**src/rtl/fetch_buffer.sv**
```systemverilog
// Circular FIFO between instruction fetch and decode. Empty slots present a NOP.
// Optional same-cycle bypass when the buffer is empty: define FETCH_BUFFER_BYPASS_EN.
module fetch_buffer #(
    parameter int unsigned BUFFER_DEPTH = 8
) (
    input  logic        clk_i,
    input  logic        rst_i,
    input  logic        flush_i,
    input  logic        fetch_valid_i,
    input  logic [31:0] fetch_instr_i,
    input  logic [31:0] fetch_address_i,
    input  logic        fetch_compressed_i,
    input  logic        fetch_exception_i,
    output logic        fetch_ready_o,
    input  logic        read_i,
    output logic        valid_o,
    output logic [31:0] instr_o,
    output logic [31:0] instr_address_o,
    output logic        compressed_o,
    output logic        exception_o,
    output logic        full_o,
    output logic        empty_o
);

    localparam int unsigned PtrW = $clog2(BUFFER_DEPTH);
    localparam int unsigned CntW = PtrW + 1;
    localparam logic [31:0] Nop  = 32'h0000_0013;

    logic [PtrW-1:0] wr_ptr_q, wr_ptr_d;
    logic [PtrW-1:0] rd_ptr_q, rd_ptr_d;
    logic [CntW-1:0] count_q, count_d;
    logic            full_q, empty_q;

    logic [31:0] instr_mem [BUFFER_DEPTH];
    logic [31:0] addr_mem  [BUFFER_DEPTH];
    logic        comp_mem  [BUFFER_DEPTH];
    logic        exc_mem   [BUFFER_DEPTH];

    logic push, pop, bypass;

`ifdef FETCH_BUFFER_BYPASS_EN
    assign bypass = empty_q & fetch_valid_i & ~flush_i;
`else
    assign bypass = 1'b0;
`endif

    assign fetch_ready_o = ~full_q;
    // A bypassed entry consumed in the same cycle never enters storage.
    assign push = fetch_valid_i & ~full_q & ~flush_i & ~(bypass & read_i);
    assign pop  = read_i & ~empty_q & ~flush_i;

    always_comb begin
        wr_ptr_d = wr_ptr_q;
        rd_ptr_d = rd_ptr_q;
        count_d  = count_q;
        if (flush_i) begin
            wr_ptr_d = '0;
            rd_ptr_d = '0;
            count_d  = '0;
        end else begin
            if (push) wr_ptr_d = wr_ptr_q + PtrW'(1);
            if (pop)  rd_ptr_d = rd_ptr_q + PtrW'(1);
            unique case ({push, pop})
                2'b10:   count_d = count_q + CntW'(1);
                2'b01:   count_d = count_q - CntW'(1);
                default: count_d = count_q;
            endcase
        end
    end

    always_ff @(posedge clk_i) begin
        if (rst_i) begin
            wr_ptr_q <= '0;
            rd_ptr_q <= '0;
            count_q  <= '0;
            full_q   <= 1'b0;
            empty_q  <= 1'b1;
        end else begin
            wr_ptr_q <= wr_ptr_d;
            rd_ptr_q <= rd_ptr_d;
            count_q  <= count_d;
            full_q   <= (count_d == CntW'(BUFFER_DEPTH));
            empty_q  <= (count_d == '0);
        end
    end

    // Storage is not reset; the pointers alone define what is live.
    always_ff @(posedge clk_i) begin
        if (!rst_i && push) begin
            instr_mem[wr_ptr_q] <= fetch_instr_i;
            addr_mem[wr_ptr_q]  <= fetch_address_i;
            comp_mem[wr_ptr_q]  <= fetch_compressed_i;
            exc_mem[wr_ptr_q]   <= fetch_exception_i;
        end
    end

    always_comb begin
        valid_o         = ~empty_q | bypass;
        instr_o         = Nop;
        instr_address_o = '0;
        compressed_o    = 1'b0;
        exception_o     = 1'b0;
        if (!empty_q) begin
            instr_o         = instr_mem[rd_ptr_q];
            instr_address_o = addr_mem[rd_ptr_q];
            compressed_o    = comp_mem[rd_ptr_q];
            exception_o     = exc_mem[rd_ptr_q];
        end else if (bypass) begin
            instr_o         = fetch_instr_i;
            instr_address_o = fetch_address_i;
            compressed_o    = fetch_compressed_i;
            exception_o     = fetch_exception_i;
        end
    end

    assign full_o  = full_q;
    assign empty_o = empty_q;

endmodule

```
**config.mk**
```make
export PLATFORM = ihp-sg13g2
export DESIGN_NAME = fetch_buffer
export DESIGN_NICKNAME = d
export VERILOG_FILES = /design/src/rtl/fetch_buffer.sv
export SDC_FILE = /design/constraint.sdc
export NUM_CORES = 1
export LEC_CHECK = 0
export ABC_AREA = 0
export BUFFER_PORTS_ARGS = -buffer_cell sg13g2_buf_2
export CAP_MARGIN = 20
export CELL_PAD_IN_SITES_DETAIL_PLACEMENT = 1
export CELL_PAD_IN_SITES_GLOBAL_PLACEMENT = 1
export CORE_ASPECT_RATIO = 0.6
export CORE_MARGIN = 24
export CORE_UTILIZATION = 25
export DETAILED_ROUTE_END_ITERATION = 8
export PLACE_DENSITY_LB_ADDON = 0.1
export SYNTH_ARGS = -nofsm -noshare
export SYNTH_HDL_FRONTEND = slang
export SYNTH_SLANG_ARGS = --single-unit
```
**constraint.sdc**
```tcl
create_clock -name clk_i -period 2.48 [get_ports clk_i]
set_input_delay 0.124 -clock clk_i [delete_from_list [all_inputs] [get_ports clk_i]]
set_output_delay 0.124 -clock clk_i [all_outputs]
set_load 0.02 [all_outputs]
```
After elaboration in Yosys (flattened, before gate mapping)
Memories as Yosys holds them, arrays and structs flattened. A register that Yosys moved wholly into a read port is not among the register bits.
Index checks and enable logic that the tools add are counted.

word-level totals
  output and inout port bits = 70
  memories kept = 4
  memory bits (writable) = 528
  word-level logic and storage cells = 43
  input port bits = 71
  bits in registers = 12

operators by class
  add/subtract/negate cells = 4
  bitwise gates (word level) = 7
  reductions and logical operators = 4
  eq/ne operators = 3
  multiplexer cells = 16

memory list
  memory     depth  bits a word  rd ports  clocked after Yosys merged registers in  wr ports  line  text
  addr_mem   8      32           1         1                                        1         35    logic [31:0] addr_mem [BUFFER_DEPTH];
  instr_mem  8      32           1         1                                        1         34    logic [31:0] instr_mem [BUFFER_DEPTH];
  comp_mem   8      1            1         1                                        1         36    logic comp_mem [BUFFER_DEPTH];
  exc_mem    8      1            1         1                                        1         37    logic exc_mem [BUFFER_DEPTH];

operators by type and width
  kind                 number
  $mux 32              2
  $mux 3               8
  $pmux 4 s2           1
  $add 3x1->3 const B  2
  $add 4x1->4 const B  1
  $and 1x1->1          4
  $eq 4x4->1 const B   1
  $logic_not 4->1      1
  $mux 1               4
  $mux 4               1
  $sub 4x1->4 const B  1
  $not 1->1            3
  $eq 2x1->1 const B   1
  $eq 2x2->1 const B   1
  $reduce_or 2->1      1
  $logic_and 1x1->1    1
  $logic_not 1->1      1

Longest topological paths before layout
Gate-level depths: netlist of the first run.

  word-level depth = 7
  mapped depth = 9

Worst setup path before layout of the first run
No wires, ideal clock.

  path type = reg2reg
  start point = register full_q, in the netlist full_o
  end point = memory addr_mem[1][0]
  buffers on the path = 5
  arrival = 1057 ps
  library setup time = 122 ps
  stages on the path, launching flop included = 10
  required time = 2358 ps
  slack = 1301 ps
  cell sequence = dfrbpq_1 -> nor2b_2 -> buf_8 -> nand3b_1 -> buf_4 -> nor3_2 -> buf_4 -> buf_16 -> buf_8 -> mux2_1

on the way
  cells in the longest elaborated chain, start to end = 6

RTL lines
  element                       line  text
  start: declaration            32    logic full_q, empty_q;
  start signal: assignment      82    full_q <= (count_d == CntW'(BUFFER_DEPTH));
  $not 1->1                     49    assign push = fetch_valid_i & ~full_q & ~flush_i & ~(bypass & read_i);
  $and 1x1->1 (2 in a row)      49
  $logic_and 1x1->1             89    if (!rst_i && push) begin
  $mux 1                        89
  $mux 1 (not written as such)  91    addr_mem[wr_ptr_q] <= fetch_address_i;
  end: declaration              35

Every way passes these cells.

==> impl_metrics.ini, run 1 <==
[run_status]
status = finished with violations
violations = max-fanout violations

[sta]
rsz0062_at_grt = no
setup_tns_ns = 0
fmax_mhz = 500
min_period_ns = 2.00
timing.final.crit_share_pct = 80.7
hold_viol = 0
setup_viol = 0
finalMaxSlewViolations = 0
worstMarginPinSlew_ns = 0.504
hold_ws_ns = 0.0885
slew_headroom_pct = 79.9
fin_worst_skew_ns = 0.0149
drv_fanout = 1

[clock_tree]
numCtsBuffers = 85
tritoncts = done
clk_pin_slew_ns = 0.02
htreeDepth = 4
cts_resized = 0
post-cts-setup-buffers = 0
cts_root_buf = buf_16
cts_buffer_depth = 3
numClockSinks = 543
clkLatencyLatePin_ns = 0.36

[global_route]
grt_max_degree = 17
antenna_found_initial = 0
grt_pass1_vias = 17100
grt_pass1_wl_um = 146000
grtUsageTotal_pct = 5.64
grt_overflow = 0

[setup_path]
crit_top_cell = buf_1
worstPathMaxFanout = 8
cp-start-kind = flip-flop
critPathBufInv = 4
crit_slowest_cell = dfrbpq_1
cp_data_required_time_ns = 2.36
cp_cell_sequence = buf_8 > buf_1 > buf_1 > mux4_1 > nand2b_1 > a21oi_1 > buf_2
crit_path_end_kind = primary output
crit_family = buffers and inverters
critPathMaxStageDelay_ns = 0.43
worstPathArrival_ns = 1.88
crit_type = flip-flop to primary output

[detailed_routing]
drc = 0
avgRoutedWirePerCell_um = 40.1
drtIter0Drc = 407
metal3_length_um = 53300
viasPerCell = 5.79
wl_metal2_um = 47000
via_count = 14500
first_pass_iters = 4
routed_wl_um = 100000
postRouteAntennaNets = 0
wl_metal4_um = 154

[synthesis]
post-synth-top-count-cell = dfrbpq_1
netlist_area_mm2 = 0.0464
ys_ff_latch = 543
synth.top_cell.area_share_pct = 57.3
synth.area.top_cells = dfrbpq_1 57%, mux2_1 21%, mux4_1 11%
synth_warnings = 1
yosys-top-cells-count = 543 x dfrbpq_1, 528 x mux2_1, 132 x mux4_1
postSynthAreaPerCell_um2 = 27.8
ys.flop_type = dfrbpq_1
yosysTopAreaCell = dfrbpq_1
ys_types = 33
yosysSeqAreaShare_pct = 57.3
netlist_instances = 1668

[placement]
dpl.hpwl_um = 74500
port_buffers = 140
gp_congestion = 0.461

[power]
power_density_mw_per_mm2 = 406
power.leakage_nw = 8140
ir_worst_vdd_uv = 8490

[final_layout]
layout-drive-gt1-share_pct = 12.4
area_delta_synth_final_pct = 20.6
final_nets = 2565

[min_path]
min_path_type = input port to flip-flop

[floorplan]
taps = 0
core_mm2 = 0.183
chipWidth_um = 604
die_y_um = 382
ios = 141
die_area_mm2 = 0.231
rows = 87
initial_core_util_pct = 25.4

[run]
cap_violations = 0
cell usage in the layout, fill, tap and decap left out, drive strengths merged, types with 3 or more instances in the layout:
cell type	count
dfrbpq	543
a21oi	67
tiehi	543
nor2	11
buf	421
nor2b	3
mux4	132
xnor2	5
inv	7
nor3	5
nand3	9
nand2b	69
o21ai	4
dlygate4sd3	68
nand2	72
mux2	528
and3	4
final cells by class:
cell class | instances | area (µm²)
timing repair buffer | 392 | 4060
tie | 543 | 3940
clock buffer | 97 | 4400
multi-input combinational | 923 | 16900
antenna | 1 | 5.44
clock inverter | 1 | 5.44
fill | 12100 | 127000
sequential | 543 | 26600
inverter | 6 | 32.7
tightest hold or removal path, delay by kind of cell:
family	cells	cell delay [ns]
buffers and inverters	1	0.06
AND/OR/NAND/NOR	2	0.21
state kept, by name (all words and copies together) (netlist names), named ones only:
name       flops
full_o         1
wr_ptr_q       3
instr_mem    256
comp_mem       8
addr_mem     256
count_q        4
rd_ptr_q       3
exc_mem        8
empty_o        1
per-layer routing:
metal	part of all wire [%]	vias up	GRT usage, %
Metal1	-	7707	-
Metal2	47	6777	11.6
Metal3	53	22	11.0
Metal4	0.15	0	0
Metal5	0	-	0
logic make-up (layout without fill, tap and decap cells):
| group | Yosys count | count (layout) | synth area share (%) |
|---|---|---|---|
| AND/OR/NAND/NOR | 183 | 183 | 3.39 |
| buffers and inverters | 201 | 496 | 6.15 |
| AO/OA/AOI/OAI | 73 | 73 | 1.43 |
| other | 1 | 544 | 0.0156 |
| multiplexers | 660 | 660 | 31.5 |
| flip-flops | 543 | 543 | 57.3 |
| XOR/XNOR | 7 | 7 | 0.219 |
per-stage QoR:
step | instance area (µm²) | instances | util, % | setup slack [ns] | power [W]
2_1_floorplan | 50300 | 2210 | - | 1.30 | 0.0138
3_3_place_gp | 50500 | 2339 | 27.6 | 0.399 | 0.0142
3_5_place_dp | 50500 | 2339 | 27.6 | 0.522 | 0.0142
4_1_cts | 56000 | 2505 | 30.6 | 0.237 | 0.0229
5_1_grt | 56000 | 2505 | 30.6 | 0.177 | 0.0234
6_report | 56000 | 2506 | 30.6 | 0.478 | 0.0227
worst paths after layout:
check,startpoint,endpoint,slack (ns),depth (start not counted)
setup / recovery,flip-flop,instr_address_o[10],0.48,7
hold / removal,flush_i,rd_ptr_q[0]$_SDFFE_PP0P_,0.09,3
setup reg to reg,full_o$_SDFF_PP0_,instr_mem[6][24]$_DFFE_PP_,0.70,6
hold reg to reg,instr_mem[5][20]$_DFFE_PP_,instr_mem[5][20]$_DFFE_PP_,0.31,1
repair_timing:
item	in CTS	in global routing
endpoints found under the hold margin	483	0
endpoints found under the setup margin	0	0
hold buffers	68	0
power by group:
| part | switching [W] | internal (W) | total [W] |
|---|---|---|---|
| registers | 0.000228 | 0.0127 | 0.0129 |
| clock network | 0.00292 | 0.00568 | 0.00860 |
| logic | 0.000537 | 0.000723 | 0.00126 |
No activity file was read; power rests on OpenSTA's default activity.
==> run 2, diff against run 1 <==
Settings changed: ABC_AREA 0 to 1.
Clock period 2.48 ns to 1.8 ns, I/O delays scaled along.
==> run 2 against run 1 <==
Net effect:
- critical endpoint is now instr_address_o[30]
- clock power rose by 38%
- synthesized cell count rose by 71%
- synthesized area increased by 2.1%
- critical path type unchanged
- final area grew 4.3%
- setup slack got worse by 0.32 ns
- the flow still finishes with violations (max-fanout violations)
- core utilization up 0.62 points
==> impl_metrics.ini, run 2 <==
[final_layout]
final_common_cell = o21ai_1
final_nets = 3877
final_cell_mix = 795 x o21ai_1, 543 x tiehi, 540 x dfrbpq_1
nFillCells = 13400
layout-drive-gt1-share_pct = 11.7
diodes = 0
seqCellArea_mm2 = 0.0266
reg.largest.list = addr_mem (256), instr_mem (256)
area_delta_synth_final_pct = 23.2
multi_input_area_mm2 = 0.0166

[synthesis]
ys_ff_latch = 543
yosysTopAreaCell = dfrbpq_1
synth_warnings = 1
yosys-top-cells-count = 795 x o21ai_1, 543 x dfrbpq_1, 539 x nand2_1
netlist_area_mm2 = 0.0474
netlist_instances = 2851
synth.area.top_cells = dfrbpq_1 56%, o21ai_1 15%, nand2_1 8.3%
ys.flop_type = dfrbpq_1
ys_types = 31
yosysSeqAreaShare_pct = 56.2
post-synth-top-count-cell = o21ai_1
synth.top_cell.area_share_pct = 56.2
postSynthAreaPerCell_um2 = 16.6

[placement]
port_buffers = 140
gp_congestion = 0.494
dpl.hpwl_um = 88500
place_ws_ns = 0.167

[global_route]
grt_max_degree = 17
antenna_found_initial = 0
grtUsageTotal_pct = 6.34
grt_pass1_vias = 23600
grt_pass1_wl_um = 173000
grt_overflow = 0

[floorplan]
chipWidth_um = 610
ios = 141
die_y_um = 385
initial_core_util_pct = 25.4
core_mm2 = 0.187
die_area_mm2 = 0.235
rows = 88
taps = 0

[detailed_routing]
wl_metal4_um = 276
viasPerCell = 5.56
routed_wl_um = 116000
first_pass_iters = 4
via_count = 21200
drc = 0
wl_metal2_um = 54700
postRouteAntennaNets = 0
avgRoutedWirePerCell_um = 30.4
drtIter0Drc = 623
metal3_length_um = 61000

[setup_path]
cp_data_required_time_ns = 1.71
crit_path_end_kind = primary output
worstPathMaxFanout = 8
cp-start-kind = flip-flop
worstPathArrival_ns = 1.55
crit_type = flip-flop to primary output

[clock_tree]
numClockSinks = 543
clkLatencyLatePin_ns = 0.36
htreeDepth = 4
cts_root_buf = buf_16
tritoncts = done
numCtsBuffers = 85
cts_buffer_depth = 3
clk_pin_slew_ns = 0.03

[sta]
timing.final.crit_share_pct = 91.0
worstMarginPinSlew_ns = 0.325
fin_worst_skew_ns = 0.0178
fin_ws_ns = 0.162
rsz0062_at_grt = yes
slew_headroom_pct = 87.1
setup_viol = 0
hold_ws_ns = 0.0827
finalMaxSlewViolations = 0
drv_fanout = 1
min_period_ns = 1.64
hold_viol = 0
fmax_mhz = 610

[min_path]
min_path_type = input port to flip-flop

[run]
cap_violations = 0

[run_status]
violations = max-fanout violations
status = finished with violations

[power]
ir_worst_vdd_uv = 14600
power_density_mw_per_mm2 = 533
power.leakage_nw = 8010
-- run 2: changes by cell type after synthesis, moves of 17 or more --
cell	delta
a22oi_1	+61
o21ai_1	+791
buf_1	-49
nand2_1	+467
nor2_1	+64
buf_8	+34
buf_2	+76
a21oi_1	+137
buf_16	-17
mux4_1	-132
mux2_1	-465
inv_1	+213
-- run 2: final cells by class --
type,count,area share [%]
Inverter,224,2.16
Tie cell,543,6.75
Timing Repair Buffer,556,9.59
Clock inverter,1,0.00932
Sequential cell,543,45.6
Multi-Input combinational cell,1853,28.4
Clock buffer,97,7.54
-- run 2: final timing paths --
| path | slack [ns] | cells after the start | startpoint | to |
|---|---|---|---|---|
| setup / recovery | 0.16 | 11 | flip-flop | instr_address_o[30] |
| hold / removal | 0.08 | 3 | fetch_instr_i[13] | instr_mem[3][13]$_DFFE_PP_ |
| setup reg to reg | 0.24 | 8 | full_o$_SDFF_PP0_ | addr_mem[0][7]$_DFFE_PP_ |
| hold reg to reg | 0.28 | 2 | addr_mem[3][4]$_DFFE_PP_ | addr_mem[3][4]$_DFFE_PP_ |
-- run 2: critical path: stages, from the launching register on --
cell	delay, ns
dfrbpq_2	0.20
inv_2	0.05
buf_8	0.09
buf_8	0.09
buf_1	0.13
buf_4	0.14
a21oi_1	0.04
o21ai_1	0.05
o21ai_1	0.07
o21ai_1	0.15
a21oi_1	0.07
buf_2	0.12
-- run 2: metrics by stage --
| step | util [%] | power, W | cells | setup TNS (ns) | cell area (µm²) |
|---|---|---|---|---|---|
| 6_report | 31.2 | 0.0311 | 3817 | 0 | 58400 |
| 5_1_grt | 31.2 | 0.0321 | 3817 | -0.00679 | 58400 |
| 4_1_cts | 31.0 | 0.0313 | 3812 | -0.138 | 58000 |
| 3_5_place_dp | 28.4 | 0.0193 | 3697 | 0 | 53100 |
| 3_3_place_gp | 28.4 | 0.0192 | 3697 | 0 | 53100 |
| 2_1_floorplan | - | 0.0187 | 3393 | 0 | 51300 |
-- run 2: kinds of logic after synthesis --
logic type | count (synthesis) | synth area share (%)
muxes | 63 | 2.41
buffers and inverters | 454 | 9.07
AOI/OAI and AO/OA | 1064 | 20.6
xor gates and xnor gates | 2 | 0.0613
other | 1 | 0.0153
and+or+nand+nor | 724 | 11.6
DFF | 543 | 56.2
-- run 2: timing repair --
action / in CTS / in global routing
hold buffers: 18 / 2
setup buffers: 0 / 3
setup endpoints to repair: 63 / 62
pin swaps: 4 / 8
hold endpoints to repair: 86 / 5
resized for setup: 62 / 71
-- run 2: per-layer routing --
metal	up-vias	part of all wire (%)	global-route usage, %
Metal1	11300	-	-
Metal5	-	0	0
Metal2	9810	47	13.0
Metal3	74	53	12.3
Metal4	0	0.24	0.00526
-- run 2: power by group --
part / internal, W / switching, W
Clock: 0.00782 / 0.00407
Combinational: 0.000634 / 0.00103
Sequential: 0.0173 / 0.000249
==> run 3, diff against run 2 <==
Settings changed: CORE_UTILIZATION 25 to 44.
==> run 3 against run 2 <==
Net effect:
- global-route usage rose by 3.4 points
- power decreased by 0.80%
- fmax is 1.9% lower
- worst hold slack worse by 0.0013 ns
- sequential power about the same
- non-clock buffer count is 28 lower
- clock skew is 0.0028 ns lower
- critical endpoint is now instr_o[21]
- the run still ends with max-fanout violations unresolved
- critical path depth down 2
- wire length decreased by 6.5%
- final area shrank 1.4%
==> impl_metrics.ini, run 3 (synthesis results as in run 2) <==
[final_layout]
final_common_cell = o21ai_1
reg.largest.list = addr_mem (256), instr_mem (256)
final_cells = 3789
nFillCells = 7051
final_nets = 3849
diodes = 0
final_cell_mix = 795 x o21ai_1, 543 x tiehi, 541 x dfrbpq_1
fin_area_mm2 = 0.0576
layout-drive-gt1-share_pct = 10.9
area_delta_synth_final_pct = 21.6

[placement]
dpl.hpwl_um = 82700
port_buffers = 140
place_ws_ns = 0.237
postPlaceCellArea_mm2 = 0.0527
dp_cells = 3686
gp_congestion = 0.485

[run_status]
status = finished with violations
violations = max-fanout violations

[detailed_routing]
drc = 0
via_count = 21700
avgRoutedWirePerCell_um = 28.6
postRouteAntennaNets = 0
routed_wl_um = 108000
drtIter0Drc = 886
first_pass_iters = 5
viasPerCell = 5.73

[min_path]
min_from = fetch_valid_i
hold_path_end = wr_ptr_q[2]$_SDFFE_PP0P_
hold_depth = 5
min_path_type = input port to flip-flop

[global_route]
grtUsageTotal_pct = 9.73
grtUsagemetal3_pct = 17.2
grt_overflow = 0
grt_use_metal4_pct = 0.0326
grt_max_degree = 17
metal2_usage_pct = 22.1
grt_most_used_layer = Metal2
grt_pass1_wl_um = 166000
antenna_found_initial = 0
grt_pass1_vias = 23500

[clock_tree]
clk_pin_slew_ns = 0.03
tritoncts = done
clkLatencyLatePin_ns = 0.34
numClockSinks = 543
cts_root_buf = buf_16
cts_buffer_depth = 3
htreeDepth = 4
numCtsBuffers = 85

[floorplan]
core_mm2 = 0.106
rows = 66
ios = 141
initial_core_util_pct = 44.8
taps = 0
die_area_mm2 = 0.142
die_y_um = 302
chipWidth_um = 472

[power]
ir_worst_vdd_uv = 36700
power.internal_w = 0.0257
pwr-share-seq_pct = 56.9
clkPwrFrac_pct = 37.8
switching_share_pct = 16.6
power.total_w = 0.0309
power_density_mw_per_mm2 = 536
p_switching_w = 0.00513
combPwrFrac_pct = 5.3
power.leakage_nw = 2970

[sta]
slew_headroom_pct = 87.7
drv_fanout = 1
min_period_ns = 1.67
timing.final.crit_share_pct = 92.8
fmax_mhz = 599
hold_viol = 0
setup_viol = 0
rsz0062_at_grt = yes
setup_tns_ns = 0
fin_worst_skew_ns = 0.0150
fin_ws_ns = 0.130
finalMaxSlewViolations = 0
worstMarginPinSlew_ns = 0.308

[setup_path]
cp-start-kind = flip-flop
crit_path_end_kind = primary output
reg2reg_setup_slack_ns = 0.23
r2r_cells = 9
cp_data_required_time_ns = 1.71
r2r-start = full_o$_SDFF_PP0_
r2r_end = addr_mem[4][14]$_DFFE_PP_
worstPathMaxFanout = 8
worstPathArrival_ns = 1.58
crit_type = flip-flop to primary output

[run]
cap_violations = 0
run 3: power by group through the flow:
stage          Sequential (W)  Combinational, W  Clock [W]
6_report               0.0175           0.00165     0.0117
5_1_grt                0.0176           0.00186     0.0122
4_1_cts                0.0176           0.00162     0.0117
3_5_place_dp           0.0177           0.00159          0
3_3_place_gp           0.0177           0.00152          0
2_1_floorplan          0.0176           0.00111          0
run 3: through the flow:
step / hold WS, ns / utilization (%)
2_1_floorplan: 0.146 / -
3_3_place_gp: 0.246 / 49.9
3_5_place_dp: 0.257 / 49.9
4_1_cts: 0.0105 / 54.2
5_1_grt: 0.0207 / 54.5
6_report: 0.0813 / 54.5
run 3: timing repair:
action,4_1_cts,5_1_grt
endpoints found under the hold margin,8,2
setup buffers,0,2
gates resized for setup,33,77
setup endpoints to repair,51,61
pin swaps,2,7
hold buffers,2,1
run 3: worst max path at each step:
stage | start | end | slack [ns] | cells after the start
after floorplan | full_o$_SDFF_PP0_ | full_o$_SDFF_PP0_ | 0.65 | 12
after detailed placement | flush_i | instr_mem[0][9]$_DFFE_PP_ | 0.24 | 9
after global routing | flip-flop | instr_o[26] | -0.002 | 9
after global placement | flip-flop | instr_address_o[5] | 0.28 | 8
final | flip-flop | instr_o[21] | 0.13 | 9
after CTS | flip-flop | instr_o[16] | -0.001 | 10
run 3: area by class of cell:
cell class	count	area, µm²	share of cell area [%]
Clock buffer	97	4400	7.64
Clock inverter	1	5.44	0.00945
Inverter	224	1260	2.19
Multi-Input combinational cell	1853	16500	28.7
Sequential cell	543	26600	46.2
Tie cell	543	3940	6.84
Timing Repair Buffer	528	4850	8.43
run 3: critical path: stages (launching register included):
cell and delay [ns]:
dfrbpq_2 0.23, buf_8 0.11, buf_8 0.08, buf_4 0.11, buf_4 0.11, buf_4 0.12
mux2_1 0.17, a22oi_1 0.08, a21oi_1 0.11, buf_2 0.12
run 3: layer usage:
metal | vias up | routed length, µm
Metal5 | - | 57
Metal4 | 6 | 1370
Metal1 | 11300 | -
Metal3 | 219 | 52500
Metal2 | 10200 | 54500
